==> src/rtl/wb_arbiter_pkg.sv <==
// Shared types and helpers for the pipelined Wishbone round-robin arbiter.
package wb_arbiter_pkg;

   typedef enum logic [1:0] {
      IDLE  = 2'd0,
      BUSY  = 2'd1,
      ABORT = 2'd2
   } arb_state_t;

   // Counter/index width that never collapses to zero bits.
   function automatic int clog2_min1(input int value);
      return (value > 1) ? $clog2(value) : 1;
   endfunction

endpackage

==> src/rtl/rr_picker.sv <==
// Combinational round-robin picker: first requester searching upward from last+1.
module rr_picker
   import wb_arbiter_pkg::*;
#(
   parameter int NUM_MASTERS = 2,
   parameter int IW          = clog2_min1(NUM_MASTERS)
) (
   input  logic [NUM_MASTERS-1:0] i_req,
   input  logic [IW-1:0]          i_last,
   output logic [NUM_MASTERS-1:0] o_grant,
   output logic [IW-1:0]          o_idx,
   output logic                   o_valid
);

   int w_cand;

   always_comb begin
      o_grant = '0;
      o_idx   = '0;
      o_valid = 1'b0;
      w_cand  = 0;
      // Offset NUM_MASTERS wraps back to i_last itself, so it is considered last.
      for (int k = 1; k <= NUM_MASTERS; k++) begin
         w_cand = int'(i_last) + k;
         if (w_cand >= NUM_MASTERS) begin
            w_cand = w_cand - NUM_MASTERS;
         end
         if (!o_valid && i_req[w_cand[IW-1:0]]) begin
            o_valid                  = 1'b1;
            o_idx                    = w_cand[IW-1:0];
            o_grant[w_cand[IW-1:0]] = 1'b1;
         end
      end
   end

endmodule

==> src/rtl/wb_arbiter.sv <==
// Pipelined Wishbone B4 arbiter: round-robin ownership per cyc, bounded
// outstanding strobes, and a watchdog that aborts a stuck cycle with err.
module wb_arbiter
   import wb_arbiter_pkg::*;
#(
   parameter int NUM_MASTERS     = 2,
   parameter int MAX_OUTSTANDING = 4,
   parameter int TIMEOUT_CYCLES  = 256,
   parameter int AW              = 32,
   parameter int DW              = 32
) (
   input  logic                                clk_i,
   input  logic                                rstn_i,
   // requester ports
   input  logic [NUM_MASTERS-1:0]              i_m_cyc,
   input  logic [NUM_MASTERS-1:0]              i_m_stb,
   input  logic [NUM_MASTERS-1:0]              i_m_we,
   input  logic [NUM_MASTERS-1:0][AW-1:0]      i_m_adr,
   input  logic [NUM_MASTERS-1:0][DW/8-1:0]    i_m_sel,
   input  logic [NUM_MASTERS-1:0][DW-1:0]      i_m_dat,
   output logic [DW-1:0]                       o_m_dat,
   output logic [NUM_MASTERS-1:0]              o_m_ack,
   output logic [NUM_MASTERS-1:0]              o_m_err,
   output logic [NUM_MASTERS-1:0]              o_m_rty,
   output logic [NUM_MASTERS-1:0]              o_m_stall,
   // shared bus port
   output logic                                o_s_cyc,
   output logic                                o_s_stb,
   output logic                                o_s_we,
   output logic [AW-1:0]                       o_s_adr,
   output logic [DW/8-1:0]                     o_s_sel,
   output logic [DW-1:0]                       o_s_dat,
   input  logic [DW-1:0]                       i_s_dat,
   input  logic                                i_s_ack,
   input  logic                                i_s_err,
   input  logic                                i_s_rty,
   input  logic                                i_s_stall,
   // status
   output logic [NUM_MASTERS-1:0]              grant_o,
   output logic                                timeout_o
);

   localparam int IW = clog2_min1(NUM_MASTERS);
   localparam int OW = clog2_min1(MAX_OUTSTANDING + 1);
   localparam int TW = clog2_min1(TIMEOUT_CYCLES + 1);

   localparam logic [OW-1:0] MAX_OUT  = OW'(MAX_OUTSTANDING);
   localparam logic [TW-1:0] TIMEOUT  = TW'(TIMEOUT_CYCLES);
   localparam logic [IW-1:0] LAST_RST = IW'(NUM_MASTERS - 1);

   arb_state_t             r_state, w_state_next;
   logic [NUM_MASTERS-1:0] r_grant, w_grant_next;
   logic [IW-1:0]          r_last_grant, w_last_grant_next;
   logic [OW-1:0]          r_outstanding, w_outstanding_next;
   logic [TW-1:0]          r_timer, w_timer_next;

   logic [NUM_MASTERS-1:0] w_pick_grant;
   logic [IW-1:0]          w_pick_idx;
   logic                   w_pick_valid;

   logic w_busy, w_abort, w_room, w_has_out, w_term, w_accept;
   logic w_g_cyc, w_g_stb;

   rr_picker #(
      .NUM_MASTERS (NUM_MASTERS)
   ) u_picker (
      .i_req   (i_m_cyc),
      .i_last  (r_last_grant),
      .o_grant (w_pick_grant),
      .o_idx   (w_pick_idx),
      .o_valid (w_pick_valid)
   );

   // While BUSY or ABORT, r_last_grant is the index of the current owner.
   assign w_busy    = (r_state == BUSY);
   assign w_abort   = (r_state == ABORT);
   assign w_room    = (r_outstanding < MAX_OUT);
   assign w_has_out = (r_outstanding != '0);
   assign w_g_cyc   = i_m_cyc[r_last_grant];
   assign w_g_stb   = i_m_stb[r_last_grant];
   assign w_term    = i_s_ack | i_s_err | i_s_rty;

   assign o_s_cyc  = w_busy & w_g_cyc;
   assign o_s_stb  = w_busy & w_g_stb & w_room;
   assign o_s_we   = i_m_we[r_last_grant];
   assign o_s_adr  = i_m_adr[r_last_grant];
   assign o_s_sel  = i_m_sel[r_last_grant];
   assign o_s_dat  = i_m_dat[r_last_grant];
   assign o_m_dat  = i_s_dat;
   assign w_accept = o_s_stb & ~i_s_stall;

   assign grant_o   = r_grant;
   assign timeout_o = w_abort;

   for (genvar gi = 0; gi < NUM_MASTERS; gi++) begin : g_master
      logic w_route;
      // Terminations with nothing outstanding are spurious and never reach a master.
      assign w_route        = w_busy & r_grant[gi] & w_has_out;
      assign o_m_ack[gi]    = w_route & i_s_ack;
      assign o_m_rty[gi]    = w_route & i_s_rty;
      assign o_m_err[gi]    = (w_route & i_s_err) | (w_abort & r_grant[gi]);
      assign o_m_stall[gi]  = ~(w_busy & r_grant[gi] & w_room) | i_s_stall;
   end

   always_ff @(posedge clk_i or negedge rstn_i) begin
      if (!rstn_i) begin
         r_state       <= IDLE;
         r_grant       <= '0;
         r_last_grant  <= LAST_RST;
         r_outstanding <= '0;
         r_timer       <= '0;
      end else begin
         r_state       <= w_state_next;
         r_grant       <= w_grant_next;
         r_last_grant  <= w_last_grant_next;
         r_outstanding <= w_outstanding_next;
         r_timer       <= w_timer_next;
      end
   end

   always_comb begin
      w_state_next       = r_state;
      w_grant_next       = r_grant;
      w_last_grant_next  = r_last_grant;
      w_outstanding_next = r_outstanding;
      w_timer_next       = r_timer;

      unique case (r_state)
         IDLE: begin
            w_outstanding_next = '0;
            w_timer_next       = '0;
            if (w_pick_valid) begin
               w_grant_next      = w_pick_grant;
               w_last_grant_next = w_pick_idx;
               w_state_next      = BUSY;
            end
         end

         BUSY: begin
            if (!w_g_cyc) begin
               // Release always passes through IDLE, giving one idle cycle between owners.
               w_state_next       = IDLE;
               w_grant_next       = '0;
               w_outstanding_next = '0;
               w_timer_next       = '0;
            end else begin
               unique case ({w_accept, w_has_out & w_term})
                  2'b10:   w_outstanding_next = r_outstanding + OW'(1);
                  2'b01:   w_outstanding_next = r_outstanding - OW'(1);
                  default: w_outstanding_next = r_outstanding;
               endcase
               if ((TIMEOUT_CYCLES != 0) && w_has_out && !w_term) begin
                  w_timer_next = r_timer + TW'(1);
               end else begin
                  w_timer_next = '0;
               end
               if ((TIMEOUT_CYCLES != 0) && (w_timer_next == TIMEOUT)) begin
                  w_state_next = ABORT;
               end
            end
         end

         ABORT: begin
            w_state_next       = IDLE;
            w_grant_next       = '0;
            w_outstanding_next = '0;
            w_timer_next       = '0;
         end

         default: begin
            w_state_next       = IDLE;
            w_grant_next       = '0;
            w_outstanding_next = '0;
            w_timer_next       = '0;
         end
      endcase
   end

endmodule
==> config.mk <==
export PLATFORM = ihp-sg13g2
export DESIGN_NAME = wb_arbiter
export DESIGN_NICKNAME = d
export VERILOG_FILES = /design/src/rtl/wb_arbiter_pkg.sv /design/src/rtl/rr_picker.sv /design/src/rtl/wb_arbiter.sv
export SDC_FILE = /design/constraint.sdc
export NUM_CORES = 1
export LEC_CHECK = 0
export BUFFER_PORTS_ARGS = -buffer_cell sg13g2_buf_4
export CELL_PAD_IN_SITES_DETAIL_PLACEMENT = 0
export CELL_PAD_IN_SITES_GLOBAL_PLACEMENT = 1
export CORE_AREA = 22 22 167 134
export DETAILED_ROUTE_END_ITERATION = 7
export DIE_AREA = 0 0 189 156
export PLACE_DENSITY_LB_ADDON = 0.2
export SYNTH_ARGS = -nofsm -noshare
export SYNTH_HDL_FRONTEND = slang
export SYNTH_SLANG_ARGS = --single-unit
export TNS_END_PERCENT = 100
==> constraint.sdc <==
create_clock -name clk_i -period 1.1 [get_ports clk_i]
set_clock_uncertainty 0.05 [all_clocks]
set_input_delay 0.165 -clock clk_i [delete_from_list [all_inputs] [get_ports clk_i]]
set_output_delay 0.165 -clock clk_i [all_outputs]
set_load 0.005 [all_outputs]
==> results of run 1 <==
==> cells in the final DEF (no fill, tap or decap) <==
cell,instances
nor2_2,1
and4_1,2
and2_1,12
nor2b_2,1
nand3_1,6
nand2_2,1
and3_1,1
nor4_2,1
nand3b_1,1
dfrbpq_2,5
nand2b_1,3
nor4_1,1
inv_1,7
nand2b_2,1
xnor2_1,6
nor3_2,2
nor2_1,20
nand2_1,6
nor3_1,7
a21oi_1,4
inv_2,1
xor2_1,2
buf_1,22
mux2_1,73
dfrbpq_1,12
buf_4,234
nand4_1,2
buf_2,4
o21ai_1,4
nor2b_1,4
buf_8,13
or2_1,1
or3_1,1
==> metrics by stage <==
step	setup slack, ns	area, µm²	hold slack [ns]	cells
after floorplan	0.107	3370	0.212	228
after detailed placement	0.0209	6620	0.259	441
after global routing	-0.0138	6990	0.192	461
after global placement	0.0332	6620	0.255	441
final	0.0345	6990	0.193	461
after CTS	0.00562	6830	0.193	452
==> cell families (layout without fill, tap and decap cells) <==
logic type / after synthesis / count (layout) / share of synthesized area [%]
AO/OA/AOI/OAI: 8 / 8 / 2.15
flip-flops: 17 / 17 / 24.7
AND/OR/NAND/NOR: 74 / 74 / 19.8
XOR/XNOR: 8 / 8 / 3.44
multiplexers: 73 / 73 / 39.2
buffers and inverters: 48 / 281 / 10.7
==> worst max-delay path: stages, from the launching register on <==
cell	delay, ns
dfrbpq_2	0.20
buf_8	0.09
buf_8	0.08
buf_8	0.08
mux2_1	0.17
buf_4	0.09
==> area by class of cell <==
type / instances / area share (%)
clock inverter: 3 / 0.234
timing repair buffer: 268 / 54.1
inverter: 5 / 0.415
clock buffer: 5 / 1.69
sequential: 17 / 12.0
multi-input combinational: 163 / 31.5
==> how the worst min path moves through the flow <==
stage / slack [ns] / endpoint / start
detailed placement: 0.26 / r_timer[0] / r_timer[0]
finish: 0.19 / r_state[1] / rstn_i
global route: 0.19 / r_state[1] / rstn_i
CTS: 0.19 / r_state[1] / rstn_i
floorplan: 0.21 / grant_o[0] / rstn_i
global placement: 0.25 / r_timer[0] / r_timer[0]
==> flip-flops by register name, summed over array words and instances (netlist names) <==
name           cells
grant_o            2
r_timer            9
r_last_grant       1
r_outstanding      3
r_state            2
==> power by group through the flow <==
stage	clock network, W	logic [W]	registers, W
global placement	0	0.00306	0.00101
global route	0.000564	0.00355	0.00102
finish	0.000519	0.00334	0.00101
CTS	0.000530	0.00319	0.00101
detailed placement	0	0.00307	0.00102
floorplan	0	0.00138	0.000992
==> per-layer routing <==
layer	up-vias	part of all wire (%)	track usage, %
Metal1	1232	-	-
Metal2	1045	57	19.0
Metal3	22	43	11.4
Metal4	2	0.85	0.0467
Metal5	-	0.031	0
==> timing repair <==
item	CTS	global route
endpoints found under the setup margin	71	49
hold endpoints to repair	0	0
setup buffers	3	9
gates resized for setup	11	17
pin swaps	1	4
hold buffers	0	0
==> results.py, run 1 <==
metrics = {
    "floorplan": {
        "initial_core_util_pct": 21.3,
        "die_area_um2": 29500,
        "taps": 0,
        "num_rows": 29,
        "fp.dieH_um": 156,
        "die_w_um": 189,
        "core_region_area_um2": 15800,
        "pin_count": 294,
    },
    "yosys": {
        "yosysWarnings": 1,
        "syn_nets": 408,
        "ys_top_cells_by_count": "mux2_1, buf_1, nor2_1",
        "yosys.area.top_type": "mux2_1",
        "ys_seq_area_share_pct": 24.7,
        "synth_cells": 228,
        "netlist_area_um2": 3370,
        "netlist.area_leader.share_pct": 39.2,
        "ys_ff_latch": 17,
        "ys.flop_type": "dfrbpq_1",
        "synth_cell_type_count": 27,
        "yosysMostFrequentCell": "mux2_1",
        "avgSynthCellArea_um2": 14.8,
        "synth_area_leaders": "mux2_1, dfrbpq_1, buf_1",
    },
    "placement": {
        "io_buffers": 229,
        "place.gp.congestion": 0.635,
        "dpl.hpwl_um": 15000,
    },
    "hold_path": {
        "min_path_type": "primary input to asynchronous set/reset pin",
    },
    "final_layout": {
        "nets": 640,
        "syn_to_final_growth_pct": 107,
        "multi_input_area_um2": 2200,
        "antennaDiodeCount": 0,
        "num-fill-cells": 968,
        "drive_gt1_share_pct": 57.3,
        "fin_util_pct": 44.1,
        "seqCellArea_um2": 842,
    },
    "setup_path": {
        "endpoint": "o_s_adr[14]",
        "cp-start-kind": "flop",
        "critPathArrivalTime_ns": 0.85,
        "r2r_end": "r_outstanding[2]",
        "critPathRequiredTime_ns": 0.88,
        "timing.critical_path.from": "r_last_grant",
        "path_max_fanout": 8,
        "timing.reg2reg.setup_slack_ns": 0.06,
        "worstRegToRegCells": 6,
        "crit-reg2reg-launch": "r_last_grant",
        "cp-end-kind": "primary output",
        "crit_type": "flop to primary output",
    },
    "drt": {
        "first_iter_violations": 68,
        "avgRoutedWirePerCell_um": 35.6,
        "dr_total_vias": 2301,
        "antenna_left": 0,
        "dr.pass1.iters": 4,
        "wl_metal3_um": 6980,
        "drt-total-wl_um": 16400,
        "wl_metal2_um": 9270,
        "drc": 0,
        "avgViaCountPerCell": 4.99,
        "routed-wl-metal4_um": 139,
    },
    "power_and_ir_drop": {
        "p_comb_share_pct": 68.6,
        "intPower_w": 0.00350,
        "pwr-share-clk_pct": 10.7,
        "ir_drop_uv": 10300,
        "powerDensity_nw_per_um2": 697,
        "p_sw_share_pct": 28.1,
        "pwr-share-seq_pct": 20.7,
        "p_leak_nw": 626,
        "switchingPower_w": 0.00137,
        "finalPower_w": 0.00487,
    },
    "global_route": {
        "grt_max_degree": 9,
        "grt_overflow": 0,
        "grt_usage_pct": 7.35,
        "antenna_found_initial": 0,
        "first_global_vias": 2568,
        "grt_pass1_wl_um": 22700,
    },
    "sta": {
        "maxSlewHeadroom_pct": 91.5,
        "fmax_mhz": 939,
        "period_minus_slack_ns": 1.07,
        "finalMaxSlewViolations": 0,
        "worst_pin_slew_ns": 0.214,
        "rsz0062_at_grt": "yes",
        "hold_viol_final": 0,
        "fin_crit_sh_pct": 96.9,
        "setup-violations-final": 0,
        "fin_tns_setup_ns": 0,
        "fanout_violations": 0,
    },
    "clock_tree": {
        "htreeDepth": 2,
        "path_clk_slew_ns": 0.03,
        "cts_tree": "done",
        "clock-root-buffer": "buf_8",
        "clockBufferDepth": 2,
        "numCtsBuffers": 5,
        "clkLatencyLatePin_ns": 0.14,
        "cts.sinks": 17,
    },
    "job": {
        "drv_cap": 0,
    },
    "status": {
        "status": "completed",
    },
}
No activity file was read; power rests on OpenSTA's default activity.
==> inputs of run 2 (changes only) <==
--- a/config.mk
+++ b/config.mk
@@ -6,12 +6,15 @@
 export NUM_CORES = 1
 export LEC_CHECK = 0
 export BUFFER_PORTS_ARGS = -buffer_cell sg13g2_buf_4
+export CAP_MARGIN = 20
 export CELL_PAD_IN_SITES_DETAIL_PLACEMENT = 0
 export CELL_PAD_IN_SITES_GLOBAL_PLACEMENT = 1
 export CORE_AREA = 22 22 167 134
+export CTS_CLUSTER_DIAMETER = 200
 export DETAILED_ROUTE_END_ITERATION = 7
 export DIE_AREA = 0 0 189 156
 export PLACE_DENSITY_LB_ADDON = 0.2
+export SETUP_SLACK_MARGIN = 0.5
 export SYNTH_ARGS = -nofsm -noshare
 export SYNTH_HDL_FRONTEND = slang
 export SYNTH_SLANG_ARGS = --single-unit
==> run 2 against run 1 <==
Effect of this change: cell count grew 3.3%; global-route usage about the same; critical path depth unchanged; clock power barely moved; via count grew 3.2%; critical path type unchanged.
==> results.py, run 2 (synthesis gave the netlist of run 1 again) <==
metrics = {
    "sta": {
        "fanout_violations": 0,
        "fin_crit_sh_pct": 97.6,
        "maxSlewHeadroom_pct": 93.7,
        "hold_viol_final": 0,
        "period_minus_slack_ns": 1.07,
        "fmax_mhz": 931,
        "worst_pin_slew_ns": 0.157,
        "setup-violations-final": 0,
        "rsz0062_at_grt": "yes",
        "timing.final.ws_setup_ns": 0.0263,
        "finalMaxSlewViolations": 0,
    },
    "placement": {
        "dpl.hpwl_um": 14700,
        "io_buffers": 229,
        "dp_cells": 438,
        "place.gp.congestion": 0.621,
        "place_ws_ns": 0.0488,
        "placed_area_um2": 6650,
    },
    "final_layout": {
        "largest_register_ffs": 9,
        "largest-register": "r_timer",
        "final_common_cell": "buf_4",
        "top_regs": "r_timer x9, r_outstanding x3",
        "fin_util_pct": 47.1,
        "final_cell_area_um2": 7460,
        "num-fill-cells": 943,
        "syn_to_final_growth_pct": 121,
        "drive_gt1_share_pct": 62.2,
        "layout_common_cells": "buf_4, mux2_1, buf_1",
        "antennaDiodeCount": 0,
        "nets": 655,
        "final_cells": 476,
    },
    "clock_tree": {
        "clkLatencyLatePin_ns": 0.14,
        "path_clk_slew_ns": 0.02,
        "cts.sinks": 17,
        "clock-root-buffer": "buf_8",
        "hold_buffers": 0,
        "cts_tree": "done",
        "clockBufferDepth": 2,
        "htreeDepth": 2,
        "numCtsBuffers": 5,
    },
    "drt": {
        "drt-total-wl_um": 16400,
        "avgRoutedWirePerCell_um": 34.5,
        "wl_metal3_um": 6480,
        "wl_metal2_um": 9870,
        "dr.pass1.iters": 4,
        "first_iter_violations": 83,
        "routed-wl-metal4_um": 83,
        "drc": 0,
        "avgViaCountPerCell": 4.99,
        "antenna_left": 0,
        "dr_total_vias": 2375,
    },
    "setup_path": {
        "path_max_fanout": 8,
        "timing.reg2reg.setup_slack_ns": 0.04,
        "cp-start-kind": "flop",
        "r2r_end": "r_outstanding[1]",
        "cp-end-kind": "primary output",
        "slowest_delay_ns": 0.21,
        "critPathRequiredTime_ns": 0.88,
        "cp_common_cell": "buf_16",
        "slowest_stage": "dfrbpq_2",
        "crit-reg2reg-launch": "r_last_grant",
        "path_cells": "buf_8 > buf_16 > buf_16 > mux2_1 > buf_4",
        "timing.critical_path.from": "r_last_grant",
        "crit_type": "flop to primary output",
        "worstRegToRegCells": 5,
        "critPathArrivalTime_ns": 0.86,
        "endpoint": "o_s_dat[29]",
    },
    "floorplan": {
        "die_w_um": 189,
        "core_region_area_um2": 15800,
        "fp.dieH_um": 156,
        "taps": 0,
        "num_rows": 29,
        "initial_core_util_pct": 21.3,
        "die_area_um2": 29500,
        "pin_count": 294,
    },
    "global_route": {
        "grt_pass1_wl_um": 23000,
        "antenna_found_initial": 0,
        "grt_max_degree": 9,
        "grt_overflow": 0,
        "first_global_vias": 2654,
        "grt_usage_pct": 7.33,
    },
    "power_and_ir_drop": {
        "powerDensity_nw_per_um2": 712,
        "ir_drop_uv": 8550,
        "p_leak_nw": 607,
        "finalPower_w": 0.00531,
    },
    "status": {
        "status": "completed",
    },
    "job": {
        "drv_cap": 0,
    },
    "hold_path": {
        "min_path_type": "primary input to flop",
    },
}
run 2: cell type report:
cell class                      count  area [µm²]  share of cell area (%)
Multi-Input combinational cell    163        2290                    30.7
Inverter                            5        32.7                   0.438
Sequential cell                    17         851                    11.4
Timing Repair Buffer              283        4150                    55.7
Clock inverter                      3        16.3                   0.219
Clock buffer                        5         118                    1.58
run 2: power breakdown:
group	internal (W)	total, W	switching [W]
Sequential	0.000954	0.00103	0.0000805
Clock	0.000342	0.000516	0.000174
Combinational	0.00257	0.00376	0.00119
Total	0.00387	0.00531	0.00145
run 2: critical path, delay by kind of cell (launching register included):
kind / cells / cell delay [ns]
buffers and inverters: 4 / 0.36
DFF: 1 / 0.21
muxes: 1 / 0.15
run 2: worst min-delay path by stage:
stage                     from      endpoint  cells after the start
floorplan               rstn_i    grant_o[0]                      0
global placement    r_timer[0]    r_timer[0]                      1
detailed placement  r_timer[0]    r_timer[0]                      1
CTS                 i_m_cyc[0]  r_last_grant                      3
global route            rstn_i    r_timer[1]                      1
finish              i_m_cyc[0]  r_last_grant                      3
run 2: layer usage:
layer	vias up	part of all wire [%]	GRT usage, %
Metal5	-	0	0
Metal4	0	0.50	0.125
Metal3	28	39	10.4
Metal2	1082	60	20.0
Metal1	1265	-	-
run 2: what timing repair did:
action | CTS | global route
gates resized for setup | 42 | 28
setup buffers | 22 | 8
setup endpoints to repair | 99 | 99
pin swaps | 7 | 15
run 2: stage by stage:
stage / hold WS, ns / TNS [ns]
global route: 0.191 / -0.338
detailed placement: 0.223 / 0
CTS: 0.183 / 0
finish: 0.182 / 0
floorplan: 0.211 / 0
global placement: 0.223 / 0
